==> config.mk <==
export PLATFORM = ihp-sg13g2
export DESIGN_NAME = intr_ctrl_flat
export DESIGN_NICKNAME = d
export VERILOG_FILES = /design/src/rtl/intr_pkg.sv /design/src/rtl/intr_ctrl_if.sv /design/src/rtl/intr_sync.sv /design/src/rtl/intr_ctrl.sv /design/src/flat_wrapper.sv
export SDC_FILE = /design/constraint.sdc
export NUM_CORES = 1
export LEC_CHECK = 0
export BUFFER_PORTS_ARGS = -buffer_cell sg13g2_buf_2
export CAP_MARGIN = 20
export CORE_UTILIZATION = 52
export DETAILED_ROUTE_END_ITERATION = 7
export GPL_ROUTABILITY_DRIVEN = 0
export GPL_TIMING_DRIVEN = 0
export HOLD_SLACK_MARGIN = 0.05
export PLACE_DENSITY = 0.87
export SETUP_SLACK_MARGIN = 0.5
export SLEW_MARGIN = 15
export SYNTH_ARGS = -nofsm -noshare
export SYNTH_HDL_FRONTEND = slang
export SYNTH_HIERARCHICAL = 1
export SYNTH_SLANG_ARGS = --single-unit
export TNS_END_PERCENT = 5
==> constraint.sdc <==
create_clock -name CLK -period 1.2 [get_ports CLK]
set_input_delay 0.24 -clock CLK [delete_from_list [all_inputs] [get_ports CLK]]
set_output_delay 0.24 -clock CLK [all_outputs]
set_load 0.03 [all_outputs]
==> src/rtl/intr_pkg.sv <==
// Shared types and constants for the interrupt controller: FSM states,
// MMIO register offsets and the fixed-priority selector.
package intr_pkg;

  typedef enum logic [1:0] {
    IDLE    = 2'd0,
    REQ     = 2'd1,
    SERVICE = 2'd2
  } intr_state_t;

  localparam int unsigned ID_W = 4;

  localparam logic [1:0] ENABLE_OFS  = 2'd0;
  localparam logic [1:0] PENDING_OFS = 2'd1;
  localparam logic [1:0] STATUS_OFS  = 2'd2;

  // Lowest set bit wins; returns 0 for an all-zero vector.
  function automatic logic [ID_W-1:0] lowest_set(input logic [15:0] v);
    logic [ID_W-1:0] id;
    logic            found;
    id    = '0;
    found = 1'b0;
    for (int unsigned i = 0; i < 16; i++) begin
      if (!found && v[i]) begin
        id    = ID_W'(i);
        found = 1'b1;
      end
    end
    return id;
  endfunction

endpackage

==> src/rtl/intr_ctrl_if.sv <==
// Bus bundle between the interrupt controller, the MCU control FSM / CSR
// unit and the firmware MMIO port.
interface intr_ctrl_if
  import intr_pkg::*;
#(
  parameter int unsigned N_SRC = 8
);

  logic [N_SRC-1:0] IRQ_IN;
  logic             CSR_MSTATUS;
  logic             CSR_MRET;
  logic             INT_ACK;
  logic             INT_REQ;
  logic [ID_W-1:0]  INT_ID;
  logic             MMIO_WE;
  logic [1:0]       MMIO_ADDR;
  logic [31:0]      MMIO_WD;
  logic [31:0]      MMIO_RD;

  modport slave (
    input  IRQ_IN, CSR_MSTATUS, CSR_MRET, INT_ACK, MMIO_WE, MMIO_ADDR, MMIO_WD,
    output INT_REQ, INT_ID, MMIO_RD
  );

  modport master (
    output IRQ_IN, CSR_MSTATUS, CSR_MRET, INT_ACK, MMIO_WE, MMIO_ADDR, MMIO_WD,
    input  INT_REQ, INT_ID, MMIO_RD
  );

endinterface

==> src/rtl/intr_sync.sv <==
// Multi-stage synchroniser for one asynchronous interrupt line, with a
// one-cycle pulse on each rising edge of the synchronised level.
module intr_sync #(
  parameter int unsigned SYNC_STAGES = 2
) (
  input  logic i_clk,
  input  logic i_rst,
  input  logic i_async,
  output logic o_rise
);

  logic [SYNC_STAGES-1:0] r_sync;
  logic                   r_hist;

  // History resets low so a line held high through reset yields one edge.
  always_ff @(posedge i_clk) begin
    if (i_rst) begin
      r_sync <= '0;
      r_hist <= 1'b0;
    end else begin
      r_sync <= {r_sync[SYNC_STAGES-2:0], i_async};
      r_hist <= r_sync[SYNC_STAGES-1];
    end
  end

  assign o_rise = r_sync[SYNC_STAGES-1] & ~r_hist;

endmodule

==> src/rtl/intr_ctrl.sv <==
// Interrupt controller: edge-detected pending bits, enable mask, fixed
// priority arbitration, REQ/ACK handshake, in-service tracking, MMIO window.
module intr_ctrl
  import intr_pkg::*;
#(
  parameter int unsigned N_SRC       = 8,
  parameter int unsigned SYNC_STAGES = 2
) (
  input  logic         CLK,
  input  logic         RST,
  intr_ctrl_if.slave   bus
);

  intr_state_t      r_state;
  intr_state_t      w_state_nxt;
  logic [ID_W-1:0]  r_id;
  logic [ID_W-1:0]  w_id_nxt;
  logic [N_SRC-1:0] r_en;
  logic [N_SRC-1:0] r_pend;
  logic [N_SRC-1:0] w_rise;
  logic [N_SRC-1:0] w_clr;
  logic [N_SRC-1:0] w_elig;
  logic [N_SRC-1:0] w_id_mask;
  logic             w_id_live;
  logic [31:0]      w_rd;
  logic             w_unused_wd;

  for (genvar g = 0; g < N_SRC; g++) begin : g_sync
    intr_sync #(
      .SYNC_STAGES(SYNC_STAGES)
    ) u_sync (
      .i_clk  (CLK),
      .i_rst  (RST),
      .i_async(bus.IRQ_IN[g]),
      .o_rise (w_rise[g])
    );
  end

  assign w_elig      = r_pend & r_en;
  assign w_id_mask   = N_SRC'(1) << r_id;
  assign w_id_live   = |(r_pend & r_en & w_id_mask);
  assign w_unused_wd = ^bus.MMIO_WD[31:N_SRC];

  always_comb begin
    w_clr = '0;
    if (bus.MMIO_WE && bus.MMIO_ADDR == PENDING_OFS)
      w_clr = bus.MMIO_WD[N_SRC-1:0];
    if (r_state == REQ && bus.INT_ACK)
      w_clr = w_clr | w_id_mask;
  end

  // Set is OR-ed in after the clear so a fresh edge survives ACK/W1C.
  always_ff @(posedge CLK) begin
    if (RST) begin
      r_pend <= '0;
      r_en   <= '0;
    end else begin
      r_pend <= (r_pend & ~w_clr) | w_rise;
      if (bus.MMIO_WE && bus.MMIO_ADDR == ENABLE_OFS)
        r_en <= bus.MMIO_WD[N_SRC-1:0];
    end
  end

  always_ff @(posedge CLK) begin
    if (RST) begin
      r_state <= IDLE;
      r_id    <= '0;
    end else begin
      r_state <= w_state_nxt;
      r_id    <= w_id_nxt;
    end
  end

  // ACK is tested first so it wins over a simultaneous MIE drop.
  always_comb begin
    w_state_nxt = r_state;
    w_id_nxt    = r_id;
    case (r_state)
      IDLE: begin
        if (|w_elig && bus.CSR_MSTATUS) begin
          w_state_nxt = REQ;
          w_id_nxt    = lowest_set(16'(w_elig));
        end
      end
      REQ: begin
        if (bus.INT_ACK)
          w_state_nxt = SERVICE;
        else if (!bus.CSR_MSTATUS || !w_id_live)
          w_state_nxt = IDLE;
      end
      SERVICE: begin
        if (bus.CSR_MRET)
          w_state_nxt = IDLE;
      end
      default: w_state_nxt = IDLE;
    endcase
  end

  always_comb begin
    w_rd = '0;
    case (bus.MMIO_ADDR)
      ENABLE_OFS:  w_rd = 32'(r_en);
      PENDING_OFS: w_rd = 32'(r_pend);
      STATUS_OFS:  w_rd = {r_state == SERVICE, r_state == REQ, 26'd0, r_id};
      default:     w_rd = '0;
    endcase
  end

  assign bus.INT_REQ = (r_state == REQ);
  assign bus.INT_ID  = r_id;
  assign bus.MMIO_RD = w_rd;

endmodule

==> src/flat_wrapper.sv <==
// flat-port wrapper written by rule: the top's interface ports become plain ports
module intr_ctrl_flat import intr_pkg::*;
#(
  parameter int unsigned N_SRC       = 8,
  parameter int unsigned SYNC_STAGES = 2
)
  (CLK, RST, bus_IRQ_IN, bus_CSR_MSTATUS, bus_CSR_MRET, bus_INT_ACK, bus_MMIO_WE, bus_MMIO_ADDR, bus_MMIO_WD, bus_INT_REQ, bus_INT_ID, bus_MMIO_RD);
  intr_ctrl_if #(.N_SRC(N_SRC)) bus_i ();
  input  logic CLK;
  input  logic RST;
  input wire logic [$bits(bus_i.IRQ_IN)-1:0] bus_IRQ_IN;
  input wire logic [$bits(bus_i.CSR_MSTATUS)-1:0] bus_CSR_MSTATUS;
  input wire logic [$bits(bus_i.CSR_MRET)-1:0] bus_CSR_MRET;
  input wire logic [$bits(bus_i.INT_ACK)-1:0] bus_INT_ACK;
  input wire logic [$bits(bus_i.MMIO_WE)-1:0] bus_MMIO_WE;
  input wire logic [$bits(bus_i.MMIO_ADDR)-1:0] bus_MMIO_ADDR;
  input wire logic [$bits(bus_i.MMIO_WD)-1:0] bus_MMIO_WD;
  output wire logic [$bits(bus_i.INT_REQ)-1:0] bus_INT_REQ;
  output wire logic [$bits(bus_i.INT_ID)-1:0] bus_INT_ID;
  output wire logic [$bits(bus_i.MMIO_RD)-1:0] bus_MMIO_RD;
  assign bus_i.IRQ_IN = bus_IRQ_IN;
  assign bus_i.CSR_MSTATUS = bus_CSR_MSTATUS;
  assign bus_i.CSR_MRET = bus_CSR_MRET;
  assign bus_i.INT_ACK = bus_INT_ACK;
  assign bus_i.MMIO_WE = bus_MMIO_WE;
  assign bus_i.MMIO_ADDR = bus_MMIO_ADDR;
  assign bus_i.MMIO_WD = bus_MMIO_WD;
  assign bus_INT_REQ = bus_i.INT_REQ;
  assign bus_INT_ID = bus_i.INT_ID;
  assign bus_MMIO_RD = bus_i.MMIO_RD;
  intr_ctrl #(.N_SRC(N_SRC), .SYNC_STAGES(SYNC_STAGES)) u_core (.CLK(CLK), .RST(RST), .bus(bus_i));
endmodule
==> results of run 1 <==
[Yosys cell counts]
master | count | share of area, %
dfrbpq_1 | 45 | 52
buf_1 | 30 | 5.1
inv_1 | 25 | 3.2
nor2b_1 | 22 | 4.7
o21ai_1 | 22 | 4.7
and2_1 | 19 | 4.0
nand2_1 | 17 | 2.9
nor2b_2 | 16 | 4.8
a21oi_1 | 10 | 2.1
tiehi | 9 | 1.5
mux2_1 | 8 | 3.4
nand2b_1 | 8 | 1.7
nor3_1 | 8 | 1.7
a22oi_1 | 6 | 1.5
nand3b_1 | 4 | 1.2
a221oi_1 | 3 | 1.0
nand3_1 | 3 | 0.64
nand4_1 | 3 | 0.76
nor2_1 | 2 | 0.34
nor4_1 | 2 | 0.51
a21o_1 | 1 | 0.30
and4_1 | 1 | 0.34
buf_8 | 1 | 0.55
mux4_1 | 1 | 0.89
nor3_2 | 1 | 0.38
tielo | 1 | 0.17
[stage by stage]
step           utilization (%)  TNS [ns]  instance area [sq um]  setup WS, ns  instances
2_1_floorplan                -         0                   4790         0.253        326
3_3_place_gp              65.3         0                   5120        0.0168        362
3_5_place_dp              66.5    -0.209                   5210       -0.0822        375
4_1_cts                   71.1         0                   5580        0.0803        398
5_1_grt                   75.4    -0.102                   5920       -0.0946        398
6_report                  75.4         0                   5920        0.0406        398
[path summary, 6_finish.rpt]
path,startpoint,endpoint,cells past startpoint
worst max-delay path,u_core/r_en[2],bus_MMIO_RD[2],4
worst min-delay path,bus_IRQ_IN[0],u_core/g_sync[0].u_sync/r_sync[0],2
worst max register to register,u_core/r_en[2],u_core/bus.INT_ID[2],6
worst min register to register,u_core/g_sync[6].u_sync/r_sync[0],u_core/g_sync[6].u_sync/r_sync[1],1
[state kept, by name, indices dropped and copies added (netlist names)]
register                     count
u_core/r_state                   2
u_core/g_sync.u_sync/r_sync     16
u_core/r_pend                    8
u_core/bus.INT_ID                3
u_core/g_sync.u_sync/r_hist      8
u_core/r_en                      8
[cell families (layout without fill, tap and decap cells)]
| logic type | after synthesis | after routing |
|---|---|---|
| buffers and inverters | 56 | 128 |
| AO/OA/AOI/OAI | 42 | 42 |
| flip-flops | 45 | 45 |
| multiplexers | 9 | 9 |
| other | 10 | 68 |
| AND/OR/NAND/NOR | 106 | 106 |
[layer usage]
layer / global-route usage (%) / part of all wire (%)
Metal5: 0 / 0
Metal4: 0 / 11
Metal3: 10.0 / 36
Metal2: 21.0 / 53
[power by group]
part	switching, W	internal, W
Combinational	0.000175	0.000164
Sequential	0.0000256	0.00209
Clock	0.000332	0.000320
[area by class of cell]
cell class	instances	area (sq um)	area share, %
clock buffers	13	160	2.70
clock inverters	3	16.3	0.276
multi-input cells	157	1700	28.7
inverters	25	158	2.67
repair buffers	56	826	14.0
tie cells	68	494	8.34
flip-flops and latches	45	2230	37.7
plain buffers	31	330	5.58
[what timing repair did]
item                       CTS  global route
setup endpoints to repair   56            59
gates resized for setup     21            59
setup buffers                7             0
pin swaps                    4            14
==> metrics.txt, run 1 <==
Critical Path RT 0.96 ns; wire per inst 22.3 um; DRT Metal2 WL 4730 um; max-fanout violation count 0; sink count of the clock tree 45; post-synthesis mux area share 4.29%; vias per cell 5.12; I/O Buffers 36; Critical Path Start Type flop; R2R setup slack 0.07 ns; Yosys reg bits 45; CP Max Fanout 2; post-synth cell types 26; status finished, final reports clean; Routed Metal3 length 3190 um; Final Cycle Share 96.6%; CP bufs+invs 1; compound-gate portion of the synthesized area 9.64%; FILL cells 340; CP max-delay cell dfrbpq_2; core footprint 0.00785 sq mm; CTS tree done; worst slew pin tran 0.362 ns; WS Path Type reg -> out; Die Ht 126 um; initial antenna violation count 0; mean cell area of the mapped netlist 15.9 sq um; # IOs 85; DR iter-0 viols 121; family with the most delay on the worst path flip-flops; DP HPWL 6180 um; Core Rows 23; ant diodes 0; Worst-path clk slew 0.05 ns; Peak VDD IR 6470 uV; mapped cell area 0.00427 sq mm; ANT nets after route 0; Die W 126 um; total CTS buffers 9; via count 2038; Metal4 wire len 945 um; area grow syn2layout 38.5%; largest net degree at the start of global routing 9; FMAX 0.863 GHz; total routed wirelength 8870 um; Power Density 526 mW/mm^2; cells after synthesis 268; DR pass1 iterations 4; leak pwr 166 nW; post-synthesis simple-gate area fraction 23.9%; clock latency on the worst-skew pair 0.23 ns; Overflow after GRT 0; Slew Limit Fails 0; Die Area 0.0158 sq mm; Max transition margin 85.6%; nature of the critical path endpoint output port; Synthesis Warnings 12; tap cells 0; CP arrival 0.92 ns; CP cell instances nor2b_1 > a21oi_1 > o21ai_1 > buf_2; share of cells above drive strength 1 28.9%; # Max-Cap Violations 0; most frequent cells in the layout tiehi (45), buf_1 (36), buf_2 (32), dfrbpq_1 (29), inv_1 (24); minimum clock period after layout 1.16 ns; vias in the first global route 1939; Hold/Removal Path Class in -> reg; Final Hold Slack 0.158 ns; final setup violating endpoints 0; initial core utilization 54.4%; RSZ-0062 raised after global routing yes; Worst path max stage delay 0.20 ns; register area share after synthesis 51.6%; commonest non-fill, non-tap cell in the layout tiehi; Power Total 0.00311 W; Tot GR Track Use 7.41%; Setup Skew 0.00449 ns; H-tree levels 3; Final Net Count 441; final hold violations 0; xor/xnor share of the synthesized area 0%; Clock Tree Buf Depth 2; Hold Buf Count CTS 0; global-route wire length before repair 12800 um; Root Buffer Master buf_4; combinational family with the most area after synthesis simple AND/OR/NAND/NOR gates; DRC 0
(Power assumes the default switching activity.)
==> inputs of run 2 (changes only) <==
--- a/config.mk
+++ b/config.mk
@@ -5,6 +5,7 @@
 export SDC_FILE = /design/constraint.sdc
 export NUM_CORES = 1
 export LEC_CHECK = 0
+export ABC_AREA = 1
 export BUFFER_PORTS_ARGS = -buffer_cell sg13g2_buf_2
 export CAP_MARGIN = 20
 export CORE_UTILIZATION = 52
==> metrics.txt, run 2 <==
Overflow after GRT 0; Internal Pwr Total 0.00252 W; mapped cell area 0.00440 sq mm; post-synth cell types 24; global-route wire length before repair 12400 um; dpl cell area 0.00523 sq mm; tap cells 0; switching pwr 0.000545 W; register area share after synthesis 50.1%; reg2reg end u_core/r_pend[4]; clock latency on the worst-skew pair 0.23 ns; RSZ-0062 raised after global routing yes; Main synth FF type dfrbpq_1; Synth top cells by count nand2_1 (46), dfrbpq_1 (45), nor2_2 (36); Critical Path RT 0.96 ns; CP max-delay cell dfrbpq_2; Hold/Removal Path Class in -> reg; H-tree levels 3; sink count of the clock tree 45; Worst path max stage delay 0.20 ns; Clock Tree Buf Depth 2; vias in the first global route 2035; Design Area, Final 0.00566 sq mm; ANT nets after route 0; Comb power frac 9.7%; # IOs 85; vias per cell 4.59; cell count of the worst hold path 3; Hold Startpoint bus_IRQ_IN[7]; # Max-Cap Violations 0; total CTS buffers 9; Tot GR Track Use 6.97%; Setup Skew 0.00528 ns; placed insts 417; CP arrival 0.75 ns; initial core utilization 55.2%; final hold violations 0; largest net degree at the start of global routing 9; DR pass1 iterations 5; DRT Metal2 WL 4240 um; area grow syn2layout 28.7%; DR iter-0 viols 120; R2R setup slack 0.24 ns; Yosys top cell area share 50.1%; Yosys reg bits 45; CP cell instances buf_2 > nor3_2 > buf_8; Die W 127 um; Final Net Count 488; max-fanout violation count 0; Core Rows 23; Slew Limit Fails 0; worst slew pin tran 0.235 ns; commonest non-fill, non-tap cell in the layout nand2_1; core footprint 0.00797 sq mm; I/O Buffers 37; non-filler cells in the finished layout 445; nature of the critical path endpoint output port; max FFs per register 16; via count 2042; Routed Metal3 length 3090 um; Power Density 542 mW/mm^2; WS Path Type reg -> out; Critical Path Start Type flop; synth top area cells dfrbpq_1 (50%), nor2_2 (8.9%), nand2_1 (7.6%); total routed wirelength 7880 um; minimum clock period after layout 0.987 ns; cell with the most instances after synthesis nand2_1; Worst-path clk slew 0.05 ns; FILL cells 390; Synth area leader dfrbpq_1; CP Max Fanout 2; worst r2r path cells 8; status finished, final reports clean; Most flops, register u_core/g_sync.u_sync/r_sync; Sequential Power Share 69.2%; CTS tree done; Hold Path End u_core/g_sync[7].u_sync/r_sync[0]; wire per inst 17.7 um; ant diodes 0; initial antenna violation count 0; Hold Buf Count CTS 0; Metal4 wire len 556 um; final setup violating endpoints 0; Root Buffer Master buf_4; mean cell area of the mapped netlist 14.1 sq um; Max transition margin 90.6%; reg2reg start u_core/r_state[0]; leak pwr 176 nW; DP HPWL 6100 um; Synthesis Warnings 12; DRC 0; Final Worst Setup Slack 0.213 ns; clock share of power 21.1%; FMAX 1.01 GHz; Place WS -0.133 ns; cells after synthesis 312; most frequent cells in the layout nand2_1 (46), tiehi (45), buf_1 (44), dfrbpq_1 (40); Die Area 0.0161 sq mm; Peak VDD IR 3770 uV; share of cells above drive strength 1 29.0%; Sw Ratio 17.7%; Final Cycle Share 82.3%; Die Ht 127 um
==> run 2: changes by cell type in the layout (fill, tap and decap cells not counted), moves of 15 or more <==
cell and delta:
nand2_1 +30, and2_1 -18, nand3_1 +16, nor2_2 +35, nor2b_2 -15, nor2_1 +15
a21oi_1 +18, nor2b_1 -20
==> run 2: logic make-up (layout without fill, tap and decap cells) <==
family	Yosys count	in the layout	synth area share (%)
flip-flops	45	45	50.1
AND/OR/NAND/NOR	130	130	26.0
AO/OA/AOI/OAI	41	41	8.57
other	10	68	1.65
buffers and inverters	86	161	13.7
==> run 2: worst max-delay path by stage <==
stage	start	slack, ns	cells after the start	endpoint
after detailed placement	bus_MMIO_ADDR[1]	-0.13	8	u_core/r_en[5]
final	u_core/r_state[0]	0.21	3	bus_MMIO_RD[31]
after global placement	RST	0.05	4	u_core/r_en[3]
after floorplan	bus_MMIO_ADDR[0]	0.29	4	bus_MMIO_RD[3]
after CTS	u_core/r_state[0]	0.20	4	bus_MMIO_RD[30]
after global routing	u_core/bus.INT_ID[2]	0.16	9	u_core/r_state[0]
==> run 2: layout make-up <==
| cell class | instances | area, sq um | share of cell area (%) |
|---|---|---|---|
| clock inverters | 3 | 16.3 | 0.288 |
| plain buffers | 26 | 198 | 3.49 |
| tie cells | 68 | 494 | 8.71 |
| multi-input cells | 171 | 1540 | 27.2 |
| repair buffers | 59 | 628 | 11.1 |
| clock buffers | 13 | 160 | 2.82 |
| flip-flops and latches | 45 | 2210 | 39.1 |
| inverters | 60 | 415 | 7.34 |
==> run 2: layer usage <==
metal	GRT usage, %	vias up	share of wire [%]
Metal1	-	1153	-
Metal2	17.8	811	54
Metal3	10.6	78	39
Metal4	0.442	0	7.1
Metal5	0	-	0
==> run 2: stage by stage <==
step	util (%)	setup TNS, ns	total power [W]	hold WS (ns)
final	71.1	0	0.00307	0.147
after CTS	69.6	0	0.00307	0.134
after global placement	64.7	0	0.00240	0.240
after detailed placement	65.6	-0.564	0.00241	0.245
after floorplan	-	0	0.00232	0.240
after global routing	71.1	0	0.00319	0.118
==> run 2: worst max-delay path, delay by kind of cell, from the launching register on <==
kind                   cells  cell delay [ns]
DFF                        1             0.20
buffers and inverters      2             0.19
and+or+nand+nor            1             0.13
==> run 2: repair_timing <==
| action | 4_1_cts | 5_1_grt |
|---|---|---|
| gates resized for setup | 20 | 7 |
| gates cloned | 0 | 0 |
| setup endpoints to repair | 46 | 51 |
| pin swaps | 6 | 8 |
| setup buffers | 5 | 7 |
==> run 2: power by group through the flow <==
stage               Sequential (W)  Combinational, W  Clock, W
floorplan                  0.00215          0.000174         0
global placement           0.00215          0.000250         0
detailed placement         0.00215          0.000264         0
CTS                        0.00212          0.000277  0.000672
global route               0.00212          0.000334  0.000736
finish                     0.00212          0.000298  0.000648
